`config.mk`:
```
export PLATFORM = ihp-sg13g2
export DESIGN_NAME = actor_trigger_ctrl
export DESIGN_NICKNAME = d
export VERILOG_FILES = /design/src/rtl/actor_trigger_ctrl.sv
export SDC_FILE = /design/constraint.sdc
export NUM_CORES = 1
export LEC_CHECK = 0
export BUFFER_PORTS_ARGS = -buffer_cell sg13g2_buf_2
export CAP_MARGIN = 20
export CORE_AREA = 22 22 85 88
export DETAILED_ROUTE_END_ITERATION = 16
export DIE_AREA = 0 0 107 110
export MAX_ROUTING_LAYER = Metal4
export PLACE_DENSITY_LB_ADDON = 0.2
export SETUP_SLACK_MARGIN = 0.15
export SYNTH_ARGS = -nofsm -noshare
export SYNTH_HDL_FRONTEND = slang
export SYNTH_SLANG_ARGS = --single-unit
```
`constraint.sdc`:
```
create_clock -name ap_clk -period 2.42 [get_ports ap_clk]
set_input_delay 0.242 -clock ap_clk [delete_from_list [all_inputs] [get_ports ap_clk]]
set_output_delay 0.242 -clock ap_clk [all_outputs]
set_load 0.02 [all_outputs]
```
`src/rtl/actor_trigger_ctrl.sv`:
```
// rtl/actor_trigger_ctrl.sv - per-actor launch/sleep controller for an ap_ctrl_hs HLS actor (optional TRIGGER_STATS_EN)
//
// Macro TRIGGER_STATS_EN adds stat_launches / stat_fired counters and ports.
module actor_trigger_ctrl #(
  parameter int SLEEP_THRESHOLD = 2,
  parameter int CNT_W           = 32
) (
  input  logic             ap_clk,
  input  logic             ap_rst,
  input  logic             ap_start,
  output logic             ap_done,
  output logic             ap_idle,
  output logic             ap_ready,
  output logic             actor_start,
  input  logic             actor_done,
  input  logic             actor_idle,
  input  logic [31:0]      actor_return,
  input  logic             external_enqueue,
  input  logic             all_sleep,
  output logic             sleep
`ifdef TRIGGER_STATS_EN
  ,
  output logic [CNT_W-1:0] stat_launches,
  output logic [CNT_W-1:0] stat_fired
`endif
);

  // Sleep counter only needs to reach the threshold, so size it for that.
  localparam int SC_W = (SLEEP_THRESHOLD < 1) ? 1 : $clog2(SLEEP_THRESHOLD + 1);
  localparam logic [SC_W-1:0] SC_MAX = SC_W'(SLEEP_THRESHOLD);

  // Actor return code meaning "the actor fired"; anything above it is also
  // treated as a firing so a corrupted code can never end the invocation.
  localparam logic [31:0] RET_EXECUTED = 32'd5;

  typedef enum logic [1:0] {
    STAND_BY     = 2'd0,
    TRY_LAUNCH   = 2'd1,
    LAUNCH       = 2'd2,
    CHECK_RETURN = 2'd3
  } state_t;

  state_t           r_state;
  state_t           w_next_state;
  logic [SC_W-1:0]  r_sleep_cnt;
  logic             r_sleep;
  logic             r_ap_done;

  logic             w_start_inv;
  logic             w_eval;
  logic             w_fired;
  logic             w_finish;
  logic             w_actor_start;

  // A new invocation begins when a start request is seen while standing by.
  assign w_start_inv   = (r_state == STAND_BY) && ap_start;

  // A return is consumed whenever the actor reports done while we own it,
  // either in the launch cycle itself or while waiting for completion.
  assign w_eval        = actor_done && ((r_state == LAUNCH) || (r_state == CHECK_RETURN));

  assign w_fired       = (actor_return >= RET_EXECUTED);

  // Sleep is the registered flag, so finishing needs the count to have
  // already reached the threshold before this return arrived.
  assign w_finish      = w_eval && !w_fired && r_sleep && all_sleep && !external_enqueue;

  assign w_actor_start = (r_state == LAUNCH);

  // State register
  always_ff @(posedge ap_clk) begin
    if (ap_rst) begin
      r_state <= STAND_BY;
    end else begin
      r_state <= w_next_state;
    end
  end

  // Next-state logic
  always_comb begin
    w_next_state = r_state;
    case (r_state)
      STAND_BY: begin
        if (ap_start) begin
          w_next_state = TRY_LAUNCH;
        end
      end
      TRY_LAUNCH: begin
        if (actor_idle) begin
          w_next_state = LAUNCH;
        end
      end
      LAUNCH: begin
        if (actor_done) begin
          w_next_state = w_finish ? STAND_BY : LAUNCH;
        end else begin
          w_next_state = CHECK_RETURN;
        end
      end
      CHECK_RETURN: begin
        if (actor_done) begin
          w_next_state = w_finish ? STAND_BY : LAUNCH;
        end
      end
      default: begin
        w_next_state = STAND_BY;
      end
    endcase
  end

  // Output logic: Moore handshakes plus the registered done/sleep flags
  always_comb begin
    actor_start = 1'b0;
    ap_idle     = 1'b0;
    ap_done     = 1'b0;
    ap_ready    = 1'b0;
    sleep       = 1'b0;
    actor_start = w_actor_start;
    ap_idle     = (r_state == STAND_BY);
    ap_done     = r_ap_done;
    ap_ready    = r_ap_done;
    sleep       = r_sleep;
  end

  // Consecutive non-firing return counter; neighbour activity wakes us first
  always_ff @(posedge ap_clk) begin
    if (ap_rst) begin
      r_sleep_cnt <= '0;
    end else if (w_start_inv) begin
      r_sleep_cnt <= '0;
    end else if (external_enqueue) begin
      r_sleep_cnt <= '0;
    end else if (w_eval) begin
      if (w_fired) begin
        r_sleep_cnt <= '0;
      end else if (r_sleep_cnt < SC_MAX) begin
        r_sleep_cnt <= r_sleep_cnt + SC_W'(1);
      end
    end
  end

  // Registered sleep flag keeps all_sleep free of combinational loops
  always_ff @(posedge ap_clk) begin
    if (ap_rst) begin
      r_sleep <= 1'b0;
    end else begin
      r_sleep <= (r_sleep_cnt >= SC_MAX);
    end
  end

  // One-cycle done pulse, raised in the cycle STAND_BY is re-entered
  always_ff @(posedge ap_clk) begin
    if (ap_rst) begin
      r_ap_done <= 1'b0;
    end else begin
      r_ap_done <= w_finish;
    end
  end

`ifdef TRIGGER_STATS_EN
  logic [CNT_W-1:0] r_stat_launches;
  logic [CNT_W-1:0] r_stat_fired;

  // Per-invocation statistics, saturating at all-ones
  always_ff @(posedge ap_clk) begin
    if (ap_rst || w_start_inv) begin
      r_stat_launches <= '0;
      r_stat_fired    <= '0;
    end else begin
      if (w_actor_start && !(&r_stat_launches)) begin
        r_stat_launches <= r_stat_launches + CNT_W'(1);
      end
      if (w_eval && w_fired && !(&r_stat_fired)) begin
        r_stat_fired <= r_stat_fired + CNT_W'(1);
      end
    end
  end

  assign stat_launches = r_stat_launches;
  assign stat_fired    = r_stat_fired;
`else
  localparam int cnt_w_unused = CNT_W;
`endif

endmodule

```
==> results.yml, run 1 <==
cells_and_area:
  layout-area-overhead-vs-synth_pct: 62.6
  num_antenna_cells: 0
  drive_above_1_share: 0.531
  nets: 137
power:
  power_mw: 0.224
  irDropWorstVdd_uv: 463
  powerDensity_mw_per_mm2: 193
  p_leak_nw: 183
floorplan:
  n_tap_cell: 0
  initial_core_util: 0.176
  core_mm2: 0.00404
  placementRows: 17
  io_pins: 44
  die_y_um: 110
  die_w_um: 107
  dieArea_mm2: 0.0118
detailed_routing:
  drtAntennaViolNets: 0
  drt-vias-per-instance: 4.45
  drc: 0
  dr.max_layer_used: "Metal3"
  drtIter0Drc: 12
  routed-wl-metal4_um: 0
  drtPass1Iterations: 3
  vias: 427
  wl_metal2_um: 1330
  wl_metal3_um: 1070
  drt-wirelength-per-cell_um: 25.0
  routed_wirelength_um: 2400
clocking:
  cts_buffers: 3
  htreeDepth: 1
  root_buffer: "buf_2"
  postCtsHoldBufs: 0
  cts_sinks: 6
  post_cts_resized: 0
  cts.path.max_buffers: 2
  cts.reportedPaths.clkPinSlew_ns: 0.04
  cts_tree: "done"
  postCtsSetupRepairBufs: 0
  clkLatencyLatePin_ns: 0.14
grt:
  antenna_found_initial: 0
  gr-total-overflow: 0
  grt_max_degree: 7
  track_usage: 0.0412
  grt_pass1_wl_um: 3520
  first_global_vias: 529
timing:
  slew_viol_final: 0
  skew_ns: 0.00178
  worstMarginPinSlew_ns: 0.132
  drv_fanout: 0
  period_minus_slack_ns: 0.944
  slew_headroom: 0.947
  max_freq_mhz: 1060
  grt_setup_unrepaired: "no"
  tns_ns: 0
  period_share: 0.390
  final-hold-violation-count: 0
  setup_viol: 0
setup_path:
  cp_max_fo: 3
  crit_arrival_ns: 0.97
  path_cells: "buf_2 > nor4_2 > nand4_1 > nor3_2 > and2_1 > nor2b_1"
  critical-path-slowest-cell: "nand4_1"
  worst_setup_path_end_kind: "register"
  worstSetupPathType: "in -> reg"
  start_kind: "input port"
  cpPeakStageDelay_ns: 0.16
  critPathRequiredTime_ns: 2.45
placed_design:
  place_congestion: 0.717
  portBuffers: 43
  dp_hpwl_um: 2210
yosys:
  yosysWarnings: 1
  synth-seq-area-share: 0.412
  synth_top_cell_by_area: "dfrbpq_1"
  ys_types: 18
  synth_area_per_cell_um2: 15.5
  synth_area_leaders: "dfrbpq_1, nor4_2, nor3_1"
  netlist_instances: 46
  synth_top_area_share: 0.412
  synthFlopType: "dfrbpq_1"
  synthTopCellsByCount: "dfrbpq_1, nand2_1, nor3_1"
  yosysMostFrequentCell: "dfrbpq_1"
  synth-seq-cells: 6
  syn-cell-area_um2: 713
run:
  cap_viol_max_count: 0
outcome:
  status: "finished, final reports clean"
hold_path:
  hp-class: "in -> reg"
==> sequential cells by signal, indices dropped and copies added, names as in the netlist <==
register / cells
r_state: 2
r_sleep_cnt: 2
sleep: 1
ap_done: 1
==> through the flow <==
stage	utilization	setup slack [ns]	area (um^2)	hold WS, ns	cells
floorplan	-	1.47	749	0.274	51
global placement	0.280	1.33	1130	0.297	93
detailed placement	0.280	1.31	1130	0.296	93
CTS	0.287	1.46	1160	0.239	96
global route	0.287	1.38	1160	0.237	96
finish	0.287	1.48	1160	0.239	96
==> per-layer routing <==
| layer | up-vias | GRT usage |
|---|---|---|
| Metal5 | - | - |
| Metal3 | 0 | 0.0490 |
| Metal1 | 265 | - |
| Metal4 | 0 | 0 |
| Metal2 | 162 | 0.0723 |
==> final timing paths <==
| check | from | slack [ns] | end | depth (start not counted) |
|---|---|---|---|---|
| worst min register to register | r_sleep_cnt[1] | 0.30 | sleep | 1 |
| worst min-delay path | ap_rst | 0.24 | ap_done | 2 |
| worst max register to register | r_state[1] | 1.60 | ap_done | 4 |
| worst max-delay path | actor_return[5] | 1.48 | ap_done | 6 |
==> cells in the final DEF, fill, tap and decap left out, types with 2 or more instances in the layout <==
cell and n:
buf_2 46, dfrbpq_1 6, tiehi 6, nand2_1 5
nor3_1 5, nor2b_1 4, nor2_1 4, nor4_2 4
o21ai_1 3, nor4_1 2, nand3_1 2, and2_1 2
a21oi_1 2
==> cells by family after synthesis <==
group / share of synthesized area
simple gates: 0.461
compound gates: 0.0814
flops: 0.412
mux: 0.0254
buf+inv: 0.0102
other cells: 0.0102
==> worst max-delay path: cells and delay by family <==
family / cells / cell delay [ns]
simple gates: 5 / 0.68
buf+inv: 1 / 0.06
==> layout make-up <==
type	count	area, um^2
Clock buffer	3	27.2
Fill cell	290	2880
Multi-Input combinational cell	38	405
Sequential cell	6	294
Tie cell	6	43.5
Timing Repair Buffer	43	390
==> where the power goes <==
part	total, mW	switching, mW	internal [mW]
clock network	0.0476	0.0231	0.0244
registers	0.139	0.00234	0.137
logic	0.0371	0.0150	0.0221
total	0.224	0.0405	0.184
No activity file was read; power rests on OpenSTA's default activity.
==> run 2, diff against run 1 <==
- clock period: 2.42 -> 0.9 ns (I/O delays scaled with it)
==> results.yml, run 2 (same netlist as run 1, synthesis figures left out) <==
outcome:
  status: "finished, final reports clean"
setup_path:
  crit_arrival_ns: 0.79
  path_cells: "nand2_1 > nor3_1 > and2_1 > nor2b_1"
  rr_startpoint: "r_state[1]"
  worstSetupPathType: "reg -> reg"
  critical-path-slowest-cell: "dfrbpq_1"
  worst_setup_path_end_kind: "register"
  crit_path_start: "r_state[1]"
  crit_buf_inv: 0
  cpPeakStageDelay_ns: 0.20
  start_kind: "register"
  crit_family: "simple AND/OR/NAND/NOR gates"
  cp_max_fo: 3
  critPathRequiredTime_ns: 0.93
cells_and_area:
  layout-area-overhead-vs-synth_pct: 81.2
  drive_above_1_share: 0.556
  fill_cells: 284
  layout_common_cells: "buf_2, dfrbpq_1, tiehi, nand2_1"
  multi_input_area_um2: 419
  top_regs: "r_sleep_cnt: 2 flops, r_state: 2 flops"
  seq_area_um2: 294
  nets: 140
  final_common_cell: "buf_2"
  num_antenna_cells: 0
detailed_routing:
  routed_wirelength_um: 2560
  drt-vias-per-instance: 4.88
  drtAntennaViolNets: 0
  dr.max_layer_used: "Metal3"
  drtIter0Drc: 13
  vias: 483
  drc: 0
  wl_metal2_um: 923
  drt-wirelength-per-cell_um: 25.8
  wl_metal3_um: 1630
  routed-wl-metal4_um: 0
  drtPass1Iterations: 2
floorplan:
  die_y_um: 110
  n_tap_cell: 0
  io_pins: 44
  initial_core_util: 0.176
  placementRows: 17
  die_w_um: 107
  dieArea_mm2: 0.0118
  core_mm2: 0.00404
timing:
  hold_ws_ns: 0.0905
  slew_headroom: 0.948
  max_freq_mhz: 1310
  final-hold-violation-count: 0
  period_minus_slack_ns: 0.762
  grt_setup_unrepaired: "yes"
  slew_viol_final: 0
  drv_fanout: 0
  skew_ns: 0.00120
  worstMarginPinSlew_ns: 0.130
  setup_viol: 0
  period_share: 0.847
  layout_setup_ws_ns: 0.138
grt:
  gr-total-overflow: 0
  grt_pass1_wl_um: 3630
  track_usage: 0.0423
  grt_max_degree: 6
  antenna_found_initial: 0
  first_global_vias: 567
power:
  p_leak_nw: 179
  irDropWorstVdd_uv: 638
  powerDensity_mw_per_mm2: 485
placed_design:
  portBuffers: 43
  place_congestion: 0.730
  place_ws_ns: -0.0181
clocking:
  cts_sinks: 6
  cts_tree: "done"
  cts_buffers: 3
  cts.reportedPaths.clkPinSlew_ns: 0.04
  postCtsHoldBufs: 0
  cts.path.max_buffers: 2
  root_buffer: "buf_2"
  clkLatencyLatePin_ns: 0.14
  htreeDepth: 1
hold_path:
  hold_start: "ap_rst"
  hp-class: "in -> reg"
run:
  cap_viol_max_count: 0
[run 2: final cells by class]
class,count,area share
clock buffers,3,0.0211
multi-input cells,38,0.324
flip-flops and latches,6,0.228
tie cells,6,0.0337
repair buffers,46,0.393
[run 2: layer usage]
layer	global-route usage	vias up
Metal5	-	-
Metal2	0.0498	211
Metal1	-	272
Metal4	0	0
Metal3	0.0694	0
[run 2: what timing repair did]
action                     4_1_cts  5_1_grt
pin swaps                        0        2
gates resized for setup          1        9
setup endpoints to repair        3        6
setup buffers                    0        1
[run 2: report_power, final]
| part | switching, mW | total (mW) | internal, mW |
|---|---|---|---|
| clock network | 0.0591 | 0.125 | 0.0654 |
| logic | 0.0453 | 0.129 | 0.0833 |
| registers | 0.00471 | 0.374 | 0.369 |
[run 2: metrics by stage]
step | utilization | setup TNS (ns) | area [um^2] | power, mW | instances
floorplan | - | 0 | 749 | 0.407 | 51
global placement | 0.284 | -0.00849 | 1150 | 0.479 | 95
detailed placement | 0.284 | -0.0181 | 1150 | 0.480 | 95
CTS | 0.291 | 0 | 1180 | 0.607 | 98
global route | 0.320 | 0 | 1290 | 0.651 | 99
finish | 0.320 | 0 | 1290 | 0.627 | 99
[run 2: final timing paths]
| kind | endpoint | slack (ns) | cells past startpoint |
|---|---|---|---|
| min | ap_done | 0.09 | 2 |
| max | ap_done | 0.14 | 4 |
| min reg2reg | sleep | 0.31 | 1 |
| max reg2reg | ap_done | 0.14 | 4 |
[run 2: worst reg2reg max path: cells and delay by family (launching register included)]
| family | cells | stage delay, ns |
|---|---|---|
| flip-flops | 1 | 0.20 |
| AND/OR/NAND/NOR | 4 | 0.45 |
==> run 3, diff against run 2 <==
- ABC_AREA: default -> 1
- clock period: 0.9 -> 0.8 ns (I/O delays scaled with it)
==> results.yml, run 3 <==
detailed_routing:
  wl_metal3_um: 1230
  drtPass1Iterations: 4
  drt-wirelength-per-cell_um: 21.5
  drt-vias-per-instance: 4.47
  drtAntennaViolNets: 0
  vias: 550
  drtIter0Drc: 11
  routed_wirelength_um: 2640
  routed-wl-metal4_um: 28
  dr.max_layer_used: "Metal4"
  wl_metal2_um: 1390
  drc: 0
power:
  powerDensity_mw_per_mm2: 570
  combPwrFrac: 0.252
  seqPwrFrac: 0.571
  irDropWorstVdd_uv: 2470
  switchingPower_mw: 0.165
  p_int_mw: 0.607
  p_leak_nw: 174
  pwr-share-clk: 0.177
  switching_share: 0.214
cells_and_area:
  final_common_cell: "buf_2"
  layout_common_cells: "buf_2, nor2_1, nor2_2, buf_1"
  num_antenna_cells: 0
  multi_input_area_um2: 504
  top_regs: "r_sleep_cnt: 2 flops, r_state: 2 flops"
  fill_cells: 282
  seq_area_um2: 298
  drive_above_1_share: 0.561
  layout-area-overhead-vs-synth_pct: 74.9
  nets: 164
clocking:
  cts_tree: "done"
  htreeDepth: 1
  cts_buffers: 3
  cts.path.max_buffers: 2
  cts.reportedPaths.clkPinSlew_ns: 0.04
  root_buffer: "buf_2"
  clkLatencyLatePin_ns: 0.14
  cts_sinks: 6
outcome:
  status: "finished, final reports clean"
grt:
  first_global_vias: 575
  grt_pass1_wl_um: 3850
  track_usage: 0.0444
  gr-total-overflow: 0
  antenna_found_initial: 0
  grt_max_degree: 7
floorplan:
  n_tap_cell: 0
  die_w_um: 107
  core_mm2: 0.00404
  io_pins: 44
  initial_core_util: 0.192
  dieArea_mm2: 0.0118
  placementRows: 17
  die_y_um: 110
yosys:
  yosysWarnings: 1
  muxShareOfSynthArea: 0
  synth_area_leaders: "dfrbpq_1, nor2_1, nand2_1"
  ys_types: 17
  synthFlopType: "dfrbpq_1"
  syn-cell-area_um2: 775
  synth_comb_area_leader: "simple AND/OR/NAND/NOR gates"
  synth_compound_area_frac: 0.0468
  synth-seq-cells: 6
  netlist_instances: 65
  synth-seq-area-share: 0.379
  synth_top_cell_by_area: "dfrbpq_1"
  synthTopCellsByCount: "nor2_1, nand2_1, dfrbpq_1"
  yosysMostFrequentCell: "nor2_1"
  synth_area_per_cell_um2: 11.9
  synth_simple_gate_area_frac: 0.501
  synth-xor-area-share: 0.0187
  synth_top_area_share: 0.379
timing:
  slew_viol_final: 0
  final-hold-violation-count: 0
  drv_fanout: 0
  slew_headroom: 0.936
  worstMarginPinSlew_ns: 0.161
  grt_setup_unrepaired: "yes"
  period_share: 0.929
  period_minus_slack_ns: 0.743
  tns_ns: 0
  max_freq_mhz: 1350
  skew_ns: 0.000947
  hold_ws_ns: 0.102
  setup_viol: 0
placed_design:
  dp_hpwl_um: 2230
  portBuffers: 43
  place_congestion: 0.706
setup_path:
  worst_setup_path_end_kind: "register"
  start_kind: "register"
  worstSetupPathType: "reg -> reg"
  critPathRequiredTime_ns: 0.83
  crit_arrival_ns: 0.77
  cp_max_fo: 3
hold_path:
  hp-class: "in -> reg"
run:
  cap_viol_max_count: 0
[run 3: final cells by class]
type	instances	share of cell area
multi-input cells	52	0.372
repair buffers	51	0.332
flip-flops and latches	6	0.220
tie cells	6	0.0321
inverters	5	0.0241
clock buffers	3	0.0201
[run 3: power by group through the flow]
| stage | clock, mW | sequential [mW] | combinational, mW |
|---|---|---|---|
| 5_1_grt | 0.153 | 0.442 | 0.212 |
| 3_3_place_gp | 0 | 0.444 | 0.153 |
| 6_report | 0.136 | 0.441 | 0.195 |
| 2_1_floorplan | 0 | 0.442 | 0.0679 |
| 4_1_cts | 0.141 | 0.438 | 0.169 |
| 3_5_place_dp | 0 | 0.444 | 0.154 |
[run 3: kinds of logic (layout without fill, tap and decap cells)]
group / count (synthesis) / after routing
AOI/OAI and AO/OA: 4 / 4
DFF: 6 / 6
and+or+nand+nor: 47 / 47
xor gates and xnor gates: 1 / 1
buffers and inverters: 6 / 59
other: 1 / 6
[run 3: path summary, 6_finish.rpt]
path	startpoint	end	slack, ns	cells after the start
worst min register to register	r_sleep_cnt[1]	sleep	0.32	1
worst max-delay path	r_state[1]	r_state[1]	0.06	7
worst min-delay path	ap_rst	sleep	0.10	2
worst max register to register	r_state[1]	r_state[1]	0.06	7
[run 3: repair_timing]
action	CTS	global route
setup endpoints to repair	6	7
hold buffers	0	0
setup buffers	5	2
pin swaps	4	5
resized for setup	3	12
[run 3: worst max-delay path, stage by stage (launching register included)]
cell      delay (ns)
dfrbpq_2        0.20
buf_1           0.08
inv_2           0.04
a21oi_2         0.06
nor2_2          0.08
inv_2           0.04
a21oi_2         0.06
and2_1          0.08
[run 3: per-layer routing]
layer   vias up  global-route usage
Metal1      318                   -
Metal2      228              0.0784
Metal3        4              0.0525
Metal4        0                   0
Metal5        -                   -
[run 3: through the flow]
step | std cells | util | setup slack, ns | total power [mW] | cell area, um^2
final | 123 | 0.335 | 0.0572 | 0.772 | 1360
after global routing | 123 | 0.335 | -0.00219 | 0.807 | 1360
after CTS | 121 | 0.321 | 0.0492 | 0.748 | 1300
after detailed placement | 113 | 0.300 | 0.0130 | 0.598 | 1210
after global placement | 113 | 0.300 | 0.0276 | 0.597 | 1210
after floorplan | 70 | - | 0.116 | 0.510 | 822
